### src/rtl/keypad_scan_fifo.sv
// Keypad matrix scanner with press/release debounce and key-code FIFO.
// Optional auto-repeat while held: define KEYPAD_AUTOREPEAT_EN.
module keypad_scan_fifo #(
  parameter int ROWS           = 4,
  parameter int COLS           = 4,
  parameter int SCAN_DIV       = 27000,
  parameter int DEBOUNCE_SCANS = 3,
  parameter int FIFO_DEPTH     = 4,
  parameter int REPEAT_DELAY   = 50,
  parameter int REPEAT_RATE    = 10,
  localparam int CODE_W = $clog2(ROWS * COLS),
  localparam int LVL_W  = $clog2(FIFO_DEPTH + 1)
) (
  input  logic              clock,
  input  logic              reset,
  input  logic [ROWS-1:0]   Row,
  output logic [COLS-1:0]   Col,
  output logic [CODE_W-1:0] Code,
  output logic              Valid,
  input  logic              KeyRead,
  output logic [LVL_W-1:0]  Level,
  output logic              Overflow
);

  localparam int RW = $clog2(ROWS);
  localparam int CW = $clog2(COLS);
  localparam int DW = $clog2(SCAN_DIV);
  localparam int BW = $clog2(DEBOUNCE_SCANS + 1);
  localparam int AW = $clog2(FIFO_DEPTH);

  if (ROWS < 2 || COLS < 2 || SCAN_DIV < 4 ||
      DEBOUNCE_SCANS < 1 || FIFO_DEPTH < 2 ||
      (FIFO_DEPTH & (FIFO_DEPTH - 1)) != 0 ||
      REPEAT_DELAY < 1 || REPEAT_RATE < 1) begin : g_bad_param
    $error("keypad_scan_fifo: illegal parameter set");
  end

  typedef enum logic [1:0] {
    SCAN,
    DEBOUNCE,
    HELD
  } state_t;

  logic [ROWS-1:0]   row_m;
  logic [ROWS-1:0]   row_s;
  logic              col_on;
  logic [DW-1:0]     div_cnt;
  logic              slot_end;

  state_t            state_q;
  state_t            state_d;
  logic [CW-1:0]     col_q;
  logic [CW-1:0]     col_d;
  logic [CW-1:0]     col_next;
  logic [RW-1:0]     row_q;
  logic [RW-1:0]     row_d;
  logic [RW-1:0]     low_row;
  logic [BW-1:0]     cnt_q;
  logic [BW-1:0]     cnt_d;
  logic [BW-1:0]     rel_q;
  logic [BW-1:0]     rel_d;
  logic              row_hit;
  logic              key_push;
  logic              rep_push;
  logic              push;
  logic [CODE_W-1:0] code_w;

  logic [CODE_W-1:0] mem [FIFO_DEPTH];
  logic [AW-1:0]     wr_q;
  logic [AW-1:0]     rd_q;
  logic [LVL_W-1:0]  level_q;
  logic              ovf_q;
  logic              full;
  logic              pop;
  logic              wr_en;

  // Two-flop synchroniser on the asynchronous row inputs
  always_ff @(posedge clock or posedge reset) begin
    if (reset) begin
      row_m <= '0;
      row_s <= '0;
    end else begin
      row_m <= Row;
      row_s <= row_m;
    end
  end

  // Slot divider; column drive is held off until the first clock after reset
  always_ff @(posedge clock or posedge reset) begin
    if (reset) begin
      div_cnt <= '0;
      col_on  <= 1'b0;
    end else begin
      col_on  <= 1'b1;
      div_cnt <= slot_end ? '0 : div_cnt + 1'b1;
    end
  end

  assign slot_end = (div_cnt == DW'(SCAN_DIV - 1));
  assign Col      = col_on ? (COLS'(1) << col_q) : '0;
  assign col_next = (col_q == CW'(COLS - 1)) ? '0 : col_q + 1'b1;
  assign row_hit  = row_s[row_q];
  assign code_w   = CODE_W'(row_q) * CODE_W'(COLS) + CODE_W'(col_q);

  // Lowest asserted synced row wins when a press is detected
  always_comb begin
    low_row = '0;
    for (int r = ROWS - 1; r >= 0; r--) begin
      if (row_s[r]) low_row = RW'(r);
    end
  end

  // Scanner state register
  always_ff @(posedge clock or posedge reset) begin
    if (reset) begin
      state_q <= SCAN;
      col_q   <= '0;
      row_q   <= '0;
      cnt_q   <= '0;
      rel_q   <= '0;
    end else begin
      state_q <= state_d;
      col_q   <= col_d;
      row_q   <= row_d;
      cnt_q   <= cnt_d;
      rel_q   <= rel_d;
    end
  end

  // Scan / debounce / held decisions, taken only at slot end
  always_comb begin
    state_d  = state_q;
    col_d    = col_q;
    row_d    = row_q;
    cnt_d    = cnt_q;
    rel_d    = rel_q;
    key_push = 1'b0;
    if (slot_end) begin
      unique case (state_q)
        SCAN: begin
          if (|row_s) begin
            row_d = low_row;
            rel_d = '0;
            if (DEBOUNCE_SCANS == 1) begin
              key_push = 1'b1;
              cnt_d    = '0;
              state_d  = HELD;
            end else begin
              cnt_d   = BW'(1);
              state_d = DEBOUNCE;
            end
          end else begin
            col_d = col_next;
          end
        end
        DEBOUNCE: begin
          if (row_hit) begin
            if (cnt_q + 1'b1 == BW'(DEBOUNCE_SCANS)) begin
              key_push = 1'b1;
              cnt_d    = '0;
              rel_d    = '0;
              state_d  = HELD;
            end else begin
              cnt_d = cnt_q + 1'b1;
            end
          end else begin
            cnt_d   = '0;
            col_d   = col_next;
            state_d = SCAN;
          end
        end
        HELD: begin
          if (row_hit) begin
            rel_d = '0;
          end else if (rel_q + 1'b1 == BW'(DEBOUNCE_SCANS)) begin
            rel_d   = '0;
            col_d   = col_next;
            state_d = SCAN;
          end else begin
            rel_d = rel_q + 1'b1;
          end
        end
        default: state_d = SCAN;
      endcase
    end
  end

`ifdef KEYPAD_AUTOREPEAT_EN
  localparam int PW = $clog2(REPEAT_DELAY + REPEAT_RATE + 1);

  logic [PW-1:0] rep_q;
  logic [PW-1:0] rep_d;
  logic [PW-1:0] rep_inc;

  assign rep_inc = rep_q + 1'b1;

  // Held-sample counter register for auto-repeat
  always_ff @(posedge clock or posedge reset) begin
    if (reset) rep_q <= '0;
    else       rep_q <= rep_d;
  end

  // First repeat after REPEAT_DELAY held samples, then every REPEAT_RATE
  always_comb begin
    rep_d    = rep_q;
    rep_push = 1'b0;
    if (state_q != HELD) begin
      rep_d = '0;
    end else if (slot_end) begin
      if (!row_hit) begin
        rep_d = '0;
      end else if (rep_inc == PW'(REPEAT_DELAY + REPEAT_RATE)) begin
        rep_push = 1'b1;
        rep_d    = PW'(REPEAT_DELAY);
      end else begin
        rep_d    = rep_inc;
        rep_push = (rep_inc == PW'(REPEAT_DELAY));
      end
    end
  end
`else
  assign rep_push = 1'b0;
`endif

  assign push  = key_push | rep_push;
  assign Valid = (level_q != '0);
  assign full  = (level_q == LVL_W'(FIFO_DEPTH));
  assign pop   = Valid & KeyRead;
  assign wr_en = push & (~full | pop);

  // FIFO storage; contents are qualified by Level so no reset is needed
  always_ff @(posedge clock) begin
    if (wr_en) mem[wr_q] <= code_w;
  end

  // FIFO pointers, occupancy and drop pulse
  always_ff @(posedge clock or posedge reset) begin
    if (reset) begin
      wr_q    <= '0;
      rd_q    <= '0;
      level_q <= '0;
      ovf_q   <= 1'b0;
    end else begin
      ovf_q <= push & full & ~pop;
      if (wr_en) wr_q <= wr_q + 1'b1;
      if (pop)   rd_q <= rd_q + 1'b1;
      unique case ({wr_en, pop})
        2'b10:   level_q <= level_q + 1'b1;
        2'b01:   level_q <= level_q - 1'b1;
        default: ;
      endcase
    end
  end

  assign Code     = Valid ? mem[rd_q] : '0;
  assign Level    = level_q;
  assign Overflow = ovf_q;

endmodule

### config.mk
export PLATFORM = ihp-sg13g2
export DESIGN_NAME = keypad_scan_fifo
export DESIGN_NICKNAME = d
export VERILOG_FILES = /design/src/rtl/keypad_scan_fifo.sv
export SDC_FILE = /design/constraint.sdc
export NUM_CORES = 1
export LEC_CHECK = 0
export ABC_AREA = 0
export ABC_CLOCK_PERIOD_IN_PS = 1900
export BUFFER_PORTS_ARGS = -buffer_cell sg13g2_buf_2
export CAP_MARGIN = 20
export CORE_ASPECT_RATIO = 0.9
export CORE_MARGIN = 17
export CORE_UTILIZATION = 35
export DETAILED_ROUTE_END_ITERATION = 10
export PLACE_DENSITY_LB_ADDON = 0.3
export SYNTH_ARGS = -nofsm -noshare
export SYNTH_HDL_FRONTEND = slang
export SYNTH_SLANG_ARGS = --single-unit
### constraint.sdc
create_clock -name clock -period 1.9 [get_ports clock]
set_input_delay 0.38 -clock clock [delete_from_list [all_inputs] [get_ports clock]]
set_output_delay 0.38 -clock clock [all_outputs]
set_load 0.02 [all_outputs]
Word-level counts from Yosys, hierarchy flattened
Memory sizes are Yosys's and may differ from the RTL's.
Index checks and enable logic that the tools add are counted.
- register bits: 42
- bits in writable memories: 16
- input bits: 7
- output and inout port bits: 13
- word-level logic and storage cells: 97
- memories: 1
- $add $sub $neg: 9
- magnitude comparators: 1
- eq/ne operators: 17
- shift-type cells: 1
- muxes and demuxes: 37
- bitwise operators: 7
- reduce and logical (&&, ||, !) cells: 11
- memories (name ; depth ; width ; read ports ; clocked after Yosys merged registers in ; wr ports ; line ; source):
    mem ; 4 ; 4 ; 1 ; 0 ; 1 ; 68 ; logic [CODE_W-1:0] mem [FIFO_DEPTH];
- operator list (kind ; count):
    $mux W2 ; 21
    $pmux W2 S3 ; 3
    $add A15 B1 Y15 const B ; 1
    $eq A15 B15 Y1 const B ; 1
    $mux W15 ; 1
    $ne A2 B2 Y1 const B ; 7
    $add A2 B1 Y2 const B ; 5
    $eq A2 B2 Y1 const B ; 5
    $reduce_and A5 Y1 ; 2
    $mux W4 ; 2
    $mux W1 ; 7
    $pmux W3 S2 ; 1
    $reduce_and A3 Y1 ; 2
    $reduce_and A6 Y1 ; 1
    $reduce_bool A3 Y1 ; 2
    $add A4 B2 Y4 ; 1
    $and A1 B1 Y1 ; 4
    $eq A2 B1 Y1 const B ; 2
    $pmux W2 S2 ; 1
    $reduce_bool A2 Y1 ; 2
    $reduce_or A4 Y1 ; 1
    $shl A1 B2 Y4 const A ; 1
    $add A3 B1 Y3 const B ; 1
    $eq A3 B3 Y1 const B ; 1
    other kinds (7) ; 8

Logic depth before layout (Yosys ltp)
Gate-level depths: netlist (run 1).
- depth in word-level cells: 9
- mapped depth: 7
- mapped depth without buffers: 5

Least setup slack after synthesis (run 1)
Ideal clock, no wire load.
- path kind: register to register
- start point: reg row_q[0]
- end point: mem mem[1][1] in the netlist's numbering
- setup time: 122 ps
- data arrival time: 1306 ps
- required time: 1778 ps
- path slack: 472 ps
- cell stages (with the launch flop): 7
- path buffers: 1
- period minus slack after synthesis: 1428 ps
- cell sequence: dfrbpq_1 mux4_1 nand3_1 nor3_2 and4_1 buf_1 mux2_1
- cells in the longest elaborated chain, start to end: 8
- ends and longest elaborated chain (what ; line ; source):
    start, declared ; 55 ; logic [RW-1:0] row_q;
    start signal, assigned ; 124 ; row_q <= row_d;
    $bmux W1 S2 ; 102 ; assign row_hit = row_s[row_q];
    $mux W1 (implied by the code) ; 102 ;
    $mux W1 ; 157 ; if (row_hit) begin
    $mux W1 ; 139 ; unique case (state_q)
    $mux W1 ; 138 ; if (slot_end) begin
    $and A1 B1 Y1 ; 229 ; assign wr_en = push & (~full | pop);
    $mux W1 ; 233 ; if (wr_en) mem[wr_q] <= code_w;
    $mux W1 (implied by the code) ; 233 ;
    end, declared ; 68 ;
Every way passes these cells. The select of a mux whose other input is x is not followed.

Worst setup path in the final report (run 1)
- start point: reg row_q[0]
- end point: mem mem[3][2] in the netlist's numbering
- cells in the longest elaborated chain, start to end: 8
- elaborated cells between the ends (all ways): 9
- classes of those cells: add/sub: 1; mux: 7; bitwise: 1
- ends and longest elaborated chain (what ; line):
    $bmux W1 S2 ; 102
    $mux W1 (implied by the code) ; 102
    $mux W1 ; 157
    $mux W1 ; 139
    $mux W1 ; 138
    $and A1 B1 Y1 ; 229
    $mux W1 ; 233
    $mux W1 (implied by the code) ; 233
Parallel ways exist; a longest one is shown, timed or not. The select of a mux whose other input is x is not followed.

==> results of run 1 <==
==> metal layers <==
metal / vias to the layer above / wire length, um
Metal1: 1064 / -
Metal2: 908 / 3800
Metal3: 29 / 3620
Metal4: 0 / 124
Metal5: - / 0
==> worst max-delay path by stage <==
| stage | from | to |
|---|---|---|
| 2_1_floorplan | row_q[0] | mem[1][1] |
| 3_3_place_gp | row_q[0] | mem[3][1] |
| 3_5_place_dp | row_q[0] | mem[3][2] |
| 4_1_cts | row_q[0] | mem[3][2] |
| 5_1_grt | row_q[0] | mem[3][2] |
| 6_report | row_q[0] | mem[3][2] |
==> area by class of cell <==
cell class              count  area share, %
clock buffers              17           6.72
clock inverters             6          0.560
inverters                  16           1.49
multi-input cells         176           35.4
flip-flops and latches     58           48.7
tie cells                  17           2.12
repair buffers             33           5.01
==> cells by family after synthesis <==
kind of cell,share of synthesized area (%)
AND/OR/NAND/NOR,20.7
flip-flops,56.0
buffers and inverters,3.22
multiplexers,10.2
AO/OA/AOI/OAI,4.33
XOR/XNOR,5.44
other,0.143
==> power breakdown <==
group          switching [W]   total, W  internal (W)
registers         0.00000550    0.00165       0.00165
logic              0.0000228  0.0000419     0.0000191
clock network       0.000355   0.000998      0.000643
==> per-stage QoR <==
step                hold slack, ps  area, sq um
detailed placement             184         5410
global route                   104         5830
floorplan                      184         5190
CTS                            117         5830
finish                         136         5830
global placement               184         5410
==> synth_stat cells (all sizes together), types with 2 or more instances <==
cell type / instances
a21o: 5
a21oi: 6
a221oi: 2
and2: 6
and3: 4
and4: 5
buf: 8
dfrbpq: 58
inv: 16
mux2: 18
mux4: 5
nand2: 17
nand3: 7
nand4: 11
nor2: 23
nor2b: 11
nor3: 12
nor4: 8
o21ai: 8
or2: 5
xnor2: 12
xor2: 7
==> flip-flops by register name (all words and copies together) (netlist names) <==
name / flops
col_on: 1
col_q: 2
Level: 3
div_cnt: 15
wr_q: 2
state_q: 2
mem: 16
row_m: 4
row_q: 2
row_s: 4
Overflow: 1
rd_q: 2
rel_q: 2
cnt_q: 2
==> flow_summary_export.csv, run 1 <==
group,metric,value,unit
placed_design,place.gp.congestion,0.463,
floorplanning,ios,20,
power,finalPower,0.00269,W
global_routing,use_metal2,10.9,%
timing,worst_slew_pin_slew,431,ps
timing,drv_fanout,1,
critical_path,crit_path_start_kind,"flop",
clock_network,clkSinkCount,58,
finish,diodes,0,
timing,setup-violations-final,0,
power,ir_worst_vdd,14.6,mV
global_routing,grtUsagemetal3,8.31,%
finish,multi_input_area,0.00206,sq mm
placed_design,pre_cts_ws,331,ps
yosys,synth_warnings,1,
critical_path,cpPeakStageDelay,350,ps
timing,min_period_over_period,83.8,%
yosys,synth.area.top_cells,"dfrbpq_1 (56%), mux2_1 (6.4%), mux4_1 (3.8%)",
timing,fin_skew,4.04,ps
timing,period_needed,1590,ps
clock_network,cts_max_level,4,
yosys,netlist_instances,259,
timing,rsz0062_at_grt,"false",
floorplanning,taps,0,
timing,final_hold_viol_count,0,
timing,drv_slew,0,
routing,viasPerCell,6.20,
timing,timing.slew.headroom,82.8,%
critical_path,reg2reg_from,"row_q[0]",
power,p_leak,529,nW
clock_network,cts_root_buffer,"buf_4",
critical_path,path_buf_inv,0,
worst_hold_path,worstHoldStart,"Row[0]",
status,violations,"max-fanout violations",
finish,nets,326,
global_routing,grt_start_max_net_pins,17,
finish,syn2layout_area_growth,14.9,%
power,cellPowerDensity,462,mW/mm^2
routing,drc_errors,0,
critical_path,rrSetupSlack,310,ps
global_routing,grt_pass1_wl,12600,um
global_routing,use_metal4,0.0963,%
yosys,netlist_area,0.00507,sq mm
floorplanning,rows,29,
worst_hold_path,hold_end,"row_m[0]",
status,status,"finished with violations",
yosys,synth_top_cell_by_area,"dfrbpq_1",
clock_network,numCtsBuffers,17,
timing,tns,0,ps
yosys,yosysSeqAreaShare,56.0,%
critical_path,path_cells,"mux4_1, nand3_1, nor3_2, nand4_1, mux2_1",
clock_network,path_clk_slew,30,ps
flow_run,cap_violations,0,
worst_hold_path,hold_depth,1,
global_routing,grt_pass1_vias,2120,
yosys,synth_ff_type,"dfrbpq_1",
global_routing,gr-total-overflow,0,
yosys,synth_area_per_cell,19.6,sq um
placed_design,port_buffers,19,
routing,drt_wl_total,7540,um
finish,regArea,0.00284,sq mm
global_routing,top_usage_layer,"Metal2",
routing,ant_nets,0,
critical_path,cp_top_family,"simple AND/OR/NAND/NOR gates",
clock_network,clock_latency,330,ps
finish,utilization,42.1,%
floorplanning,core,0.0138,sq mm
yosys,yosysTopAreaCellShare,56.0,%
critical_path,slowest_stage,"nand4_1",
clock_network,cts_buffer_depth,2,
finish,n_fill_cell,842,
critical_path,path_depth,5,
routing,wire_per_inst,23.3,um
finish,drive_above_1_share,12.1,%
global_routing,grt.total_usage,4.75,%
critical_path,crit_required,2110,ps
critical_path,worst-setup-path-type,"flop to flop",
floorplanning,initial_core_util,36.7,%
timing,max_freq,0.628,GHz
routing,drt-pass1-iter-count,4,
critical_path,r2r-end,"mem[3][2]",
clock_network,cts_resized,0,
critical_path,crit_arrival,1810,ps
routing,drtIter0Drc,68,
placed_design,post-place-cells,300,
routing,num_vias,2001,
critical_path,critPathMaxFanout,6,
finish,final-instance-count-excl-fill,323,
clock_network,cts_tree,"done",
global_routing,grt_antenna_before_repair,0,
finish,layout_common_cells,"dfrbpq_1 (58), nor2_1 (23), inv_1 (22)",
clock_network,cts_hold_buf,0,
yosys,synth.distinct_cells,30,
clock_network,cts_setup_buffers,0,
critical_path,rr_worst_depth,5,
finish,layout_commonest_cell,"dfrbpq_1",
yosys,synth-seq-cells,58,
critical_path,critPathCaptureType,"flop",
floorplanning,die_y,148,um
timing,postLayoutSetupSlackWorst,307,ps
worst_hold_path,hold_class,"primary input to flop",
floorplanning,die_w,161,um
placed_design,dpl.hpwl,5570,um
floorplanning,dieArea,0.0238,sq mm
Note: power is estimated with default switching activity, not from simulation.
==> inputs of run 2 (changes only) <==
--- a/config.mk
+++ b/config.mk
@@ -5,8 +5,8 @@
 export SDC_FILE = /design/constraint.sdc
 export NUM_CORES = 1
 export LEC_CHECK = 0
-export ABC_AREA = 0
-export ABC_CLOCK_PERIOD_IN_PS = 1900
+export ABC_AREA = 1
+export ABC_CLOCK_PERIOD_IN_PS = 1360
 export BUFFER_PORTS_ARGS = -buffer_cell sg13g2_buf_2
 export CAP_MARGIN = 20
 export CORE_ASPECT_RATIO = 0.9
==> constraint.sdc (replaced) <==
create_clock -name clock -period 1.36 [get_ports clock]
set_input_delay 0.272 -clock clock [delete_from_list [all_inputs] [get_ports clock]]
set_output_delay 0.272 -clock clock [all_outputs]
set_load 0.02 [all_outputs]
==> flow_summary_export.csv, run 2 <==
group,metric,value,unit
status,status,"finished with violations",
status,violations,"max-fanout violations",
critical_path,rr_worst_depth,10,
routing,drc_errors,0,
yosys,synth_warnings,1,
power,swShare,19.4,%
yosys,synth_area_per_cell,16.6,sq um
placed_design,place.gp.congestion,0.464,
yosys,yosys.area_share.simple,22.7,%
floorplanning,core,0.0131,sq mm
finish,syn2layout_area_growth,21.1,%
worst_hold_path,hold_end,"row_m[0]",
clock_network,clkSinkCount,58,
finish,layout_common_cells,"dfrbpq_1 (54), inv_1 (40), o21ai_1 (33)",
power,ir_worst_vdd,8.65,mV
yosys,synth_top_cell_by_area,"dfrbpq_1",
yosys,synth.area.top_cells,"dfrbpq_1 (59%), o21ai_1 (6.2%), nand2_1 (5.4%)",
timing,worst_slew_pin_slew,219,ps
clock_network,cts_buffer_depth,2,
yosys,synth-seq-cells,58,
yosys,yosysMostFrequentCell,"dfrbpq_1",
global_routing,grt_antenna_before_repair,0,
routing,dr_wl_metal4,73,um
finish,reg_top3,"mem (16), div_cnt (15)",
routing,drtIter0Drc,78,
yosys,yosys-mux-area-fraction,0,%
critical_path,r2r-end,"mem[2][1]",
placed_design,dpl.hpwl,5330,um
finish,diodes,0,
timing,period_needed,1330,ps
timing,fin_skew,4.89,ps
floorplanning,dieArea,0.0230,sq mm
critical_path,crit_required,1550,ps
critical_path,crit_arrival,1520,ps
timing,max_freq,0.754,GHz
power,power.switching,0.000862,W
global_routing,grt.total_usage,4.57,%
finish,drive_above_1_share,18.5,%
yosys,synth_xor_area_share,3.31,%
floorplanning,taps,0,
timing,final_hold_viol_count,0,
timing,tns,0,ps
finish,layout_commonest_cell,"dfrbpq_1",
global_routing,grt_start_max_net_pins,17,
yosys,synth.distinct_cells,26,
timing,timing.slew.headroom,91.3,%
finish,nets,376,
floorplanning,initial_core_util,37.0,%
power,seqPwrFrac,55.3,%
placed_design,post-place-cells,342,
floorplanning,die_y,145,um
routing,wl_metal3,3480,um
routing,viasPerCell,5.46,
routing,drt-pass1-iter-count,4,
clock_network,path_clk_slew,30,ps
global_routing,grt_pass1_wl,11800,um
routing,wire_per_inst,19.5,um
finish,largest_register_ffs,16,
power,internal_power,0.00358,W
power,cellPowerDensity,759,mW/mm^2
yosys,synthTopCellsByCount,"dfrbpq_1 (58), inv_1 (38), nand2_1 (36)",
routing,metal2_length,3730,um
placed_design,port_buffers,19,
timing,setup-violations-final,0,
clock_network,clock_latency,330,ps
power,clkPwrFrac,31.0,%
yosys,synth_ff_type,"dfrbpq_1",
worst_hold_path,hold_class,"primary input to flop",
clock_network,cts_tree,"done",
critical_path,reg2reg_from,"div_cnt[0]",
critical_path,worst-setup-path-type,"flop to flop",
clock_network,numCtsBuffers,17,
routing,ant_nets,0,
routing,num_vias,2035,
floorplanning,rows,28,
global_routing,gr-total-overflow,0,
worst_hold_path,worstHoldStart,"Row[0]",
yosys,netlist_area,0.00483,sq mm
timing,min_period_over_period,97.6,%
yosys,synth_comb_area_leader,"simple AND/OR/NAND/NOR gates",
timing,drv_fanout,1,
clock_network,cts_root_buffer,"buf_4",
finish,regMostFlops,"mem",
clock_network,cts_max_level,4,
floorplanning,die_w,158,um
floorplanning,ios,20,
finish,final-instance-count-excl-fill,373,
yosys,synth_compound_area_share,9.73,%
timing,rsz0062_at_grt,"true",
power,p_comb_share,13.7,%
yosys,yosysSeqAreaShare,58.8,%
critical_path,rrSetupSlack,30,ps
power,p_leak,478,nW
critical_path,crit_path_start_kind,"flop",
flow_run,cap_violations,0,
critical_path,critPathMaxFanout,8,
critical_path,critPathCaptureType,"flop",
yosys,yosysTopAreaCellShare,58.8,%
yosys,netlist_instances,291,
routing,drt_wl_total,7290,um
timing,drv_slew,0,
global_routing,grt_pass1_vias,2082,
worst_hold_path,hold_depth,1,
==> run 2: changes by cell type in the layout (fill, tap and decap cells not counted), moves of 7 or more <==
cell      previous run  this run
o21ai_1              8        33
nand2b_1             1        12
a21oi_1              6        14
mux2_1              18         0
nand2_1             17        32
nand3_1              7        20
nand4_1             11         4
inv_1               22        40
nor4_1               8         1
==> run 2: how the worst max path moves through the flow <==
stage / start / cells past startpoint / end
3_3_place_gp: div_cnt[4] / 9 / mem[2][2]
5_1_grt: div_cnt[1] / 9 / div_cnt[14]
4_1_cts: div_cnt[4] / 9 / mem[2][1]
6_report: div_cnt[0] / 10 / mem[2][1]
3_5_place_dp: div_cnt[4] / 9 / mem[2][1]
2_1_floorplan: div_cnt[0] / 9 / div_cnt[14]
==> run 2: repair_timing <==
item	CTS	global route
hold endpoints to repair	0	3
hold buffers	0	3
pin swaps	0	10
endpoints found under the setup margin	8	31
setup buffers	1	5
gates resized for setup	2	21
==> run 2: power by group through the flow <==
| stage | Clock, W | Sequential (W) | Combinational, W |
|---|---|---|---|
| floorplan | 0 | 0.00249 | 0.000324 |
| global placement | 0 | 0.00246 | 0.000547 |
| detailed placement | 0 | 0.00247 | 0.000551 |
| CTS | 0.00142 | 0.00245 | 0.000554 |
| global route | 0.00151 | 0.00247 | 0.000680 |
| finish | 0.00138 | 0.00246 | 0.000607 |
==> run 2: cells by family after synthesis <==
kind of cell | after synthesis
flip-flops | 58
buffers and inverters | 44
other | 1
AND/OR/NAND/NOR | 126
AO/OA/AOI/OAI | 51
XOR/XNOR | 11
==> run 2: layout make-up <==
| class | count | area [sq um] |
|---|---|---|
| Sequential cell | 58 | 2850 |
| Inverter | 39 | 225 |
| Timing Repair Buffer | 48 | 475 |
| Fill cell | 797 | 7210 |
| Clock inverter | 6 | 32.7 |
| Clock buffer | 17 | 392 |
| Tie cell | 17 | 123 |
| Multi-Input combinational cell | 188 | 1750 |
==> run 2: metal layers <==
metal	global-route usage [%]	vias up	part of all wire [%]
Metal1	-	1133	-
Metal2	10.1	883	51
Metal3	8.34	19	48
Metal4	0	0	1.0
Metal5	0	-	0
==> run 2: stage by stage <==
| stage | total power (W) | setup slack [ps] | area, sq um | util (%) | hold slack (ps) |
|---|---|---|---|---|---|
| final | 0.00444 | 33.0 | 5850 | 44.8 | 35.2 |
| after global routing | 0.00465 | -80.2 | 5850 | 44.8 | 2.33 |
| after CTS | 0.00443 | 1.48 | 5670 | 43.4 | 14.2 |
| after detailed placement | 0.00302 | -20.6 | 5240 | 40.1 | 184 |
| after global placement | 0.00301 | 76.8 | 5240 | 40.1 | 184 |
| after floorplan | 0.00281 | 25.5 | 4950 | - | 184 |
==> run 2: critical path, stage by stage, from the launching register on <==
cell and delay [ps]:
dfrbpq_2 190, buf_1 90, nand3_1 100, nor2_2 70, nand2_2 70, nor2_1 90
nand2_2 80, nor2b_2 120, nand3_1 140, buf_2 140, o21ai_1 100
==> inputs of run 3 (changes only) <==
--- a/config.mk
+++ b/config.mk
@@ -6,7 +6,7 @@
 export NUM_CORES = 1
 export LEC_CHECK = 0
 export ABC_AREA = 1
-export ABC_CLOCK_PERIOD_IN_PS = 1360
+export ABC_CLOCK_PERIOD_IN_PS = 1500
 export BUFFER_PORTS_ARGS = -buffer_cell sg13g2_buf_2
 export CAP_MARGIN = 20
 export CORE_ASPECT_RATIO = 0.9
==> constraint.sdc (replaced) <==
create_clock -name clock -period 1.5 [get_ports clock]
set_input_delay 0.3 -clock clock [delete_from_list [all_inputs] [get_ports clock]]
set_output_delay 0.3 -clock clock [all_outputs]
set_load 0.02 [all_outputs]
==> flow_summary_export.csv, run 3 (synthesis results as in run 2) <==
group,metric,value,unit
power,cellPowerDensity,697,mW/mm^2
timing,worst_slew_pin_slew,204,ps
floorplanning,core,0.0131,sq mm
placed_design,post-place-cells,339,
placed_design,place.gp.congestion,0.464,
clock_network,cts_tree,"done",
routing,drc_errors,0,
timing,setup-violations-final,0,
timing,drv_fanout,1,
placed_design,port_buffers,19,
routing,wire_per_inst,20.0,um
clock_network,clkSinkCount,58,
finish,largest_register_ffs,16,
floorplanning,die_w,158,um
finish,diodes,0,
clock_network,cts_hold_buf,0,
clock_network,cts_root_buffer,"buf_4",
routing,drtIter0Drc,70,
finish,final-instance-count-excl-fill,366,
critical_path,worst-setup-path-type,"flop to output port",
routing,drt-pass1-iter-count,4,
global_routing,grt_antenna_before_repair,0,
worst_hold_path,hold_class,"primary input to flop",
status,status,"finished with violations",
finish,reg_top3,"mem (16), div_cnt (15)",
critical_path,crit_arrival,1060,ps
timing,drv_slew,0,
timing,final_hold_viol_count,0,
floorplanning,die_y,145,um
clock_network,clock_latency,330,ps
finish,syn2layout_area_growth,18.1,%
clock_network,cts_max_level,4,
clock_network,path_clk_slew,30,ps
finish,layout_commonest_cell,"dfrbpq_1",
timing,tns,0,ps
finish,regMostFlops,"mem",
routing,drt_wl_total,7330,um
floorplanning,taps,0,
global_routing,grt_pass1_vias,2112,
critical_path,critPathMaxFanout,8,
routing,num_vias,2026,
finish,n_fill_cell,809,
global_routing,gr-total-overflow,0,
global_routing,grt_pass1_wl,12200,um
critical_path,crit_required,1200,ps
finish,layout_common_cells,"dfrbpq_1 (56), inv_1 (42), nand2_1 (36)",
critical_path,crit_path_start_kind,"flop",
critical_path,path_cells,"inv_2, buf_4, nand2b_1, nand3_1, a21oi_2, buf_2",
critical_path,cpPeakStageDelay,220,ps
flow_run,cap_violations,0,
timing,rsz0062_at_grt,"true",
clock_network,numCtsBuffers,17,
power,p_leak,482,nW
floorplanning,dieArea,0.0230,sq mm
critical_path,slowest_stage,"dfrbpq_2",
critical_path,path_buf_inv,3,
routing,viasPerCell,5.54,
timing,min_period_over_period,90.9,%
timing,max_freq,0.733,GHz
global_routing,grt.total_usage,4.74,%
timing,period_needed,1360,ps
critical_path,cp_top_family,"buffers and inverters",
finish,drive_above_1_share,16.1,%
clock_network,cts_buffer_depth,2,
status,violations,"max-fanout violations",
timing,fin_skew,4.04,ps
critical_path,critPathCaptureType,"output port",
floorplanning,initial_core_util,37.0,%
timing,timing.slew.headroom,91.9,%
power,ir_worst_vdd,12.4,mV
floorplanning,ios,20,
floorplanning,rows,28,
finish,nets,369,
global_routing,grt_start_max_net_pins,17,
placed_design,dpl.hpwl,5450,um
routing,ant_nets,0,
## run 3: cell count changes in the layout (fill, tap and decap cells not counted), sizes merged
cell	before	now
buf	62	58
dlygate4sd3	3	0
## run 3: area by class of cell
type	count	area (sq um)	area share, %
Multi-Input combinational cell	188	1730	30.4
Timing Repair Buffer	41	361	6.33
Inverter	39	218	3.82
Clock inverter	6	32.7	0.572
Sequential cell	58	2840	49.9
Tie cell	17	123	2.16
Clock buffer	17	392	6.87
## run 3: per-layer routing
| metal | routed length (um) | GRT usage (%) | vias up |
|---|---|---|---|
| Metal5 | 0 | 0 | - |
| Metal3 | 3620 | 8.96 | 12 |
| Metal2 | 3660 | 10.0 | 884 |
| Metal1 | - | - | 1130 |
| Metal4 | 51 | 0 | 0 |
## run 3: per-stage QoR
stage	setup slack, ps	hold WS [ps]	util (%)	area, sq um	total power [W]
global placement	98.9	185	40.0	5220	0.00272
floorplan	165	184	-	4950	0.00255
CTS	2.29	35.1	43.2	5640	0.00400
finish	136	56.3	43.7	5710	0.00398
detailed placement	79.2	184	40.0	5220	0.00272
global route	-24.1	13.0	43.7	5710	0.00415
## run 3: power by group
group	switching (W)	total, W	internal, W
combinational	0.000288	0.000487	0.000199
clock	0.000446	0.00126	0.000813
sequential	0.0000455	0.00223	0.00218
total	0.000780	0.00398	0.00320
## run 3: timing repair
item,in CTS,in global routing
setup endpoints to repair,3,22
gates resized for setup,1,8
setup buffers,0,4
pin swaps,0,2
## run 3: path summary, 6_finish.rpt
path                       startpoint    endpoint  slack, ps  depth (start not counted)
min reg2reg                  row_m[2]    row_s[2]        190                          0
min                            Row[1]    row_m[1]         60                          1
max                           rd_q[0]     Code[1]        140                          6
max in group asynchronous       reset  div_cnt[2]        880                          4
max reg2reg                  row_q[1]    Level[2]        140                         11
min in group asynchronous       reset    Level[1]        290                          2
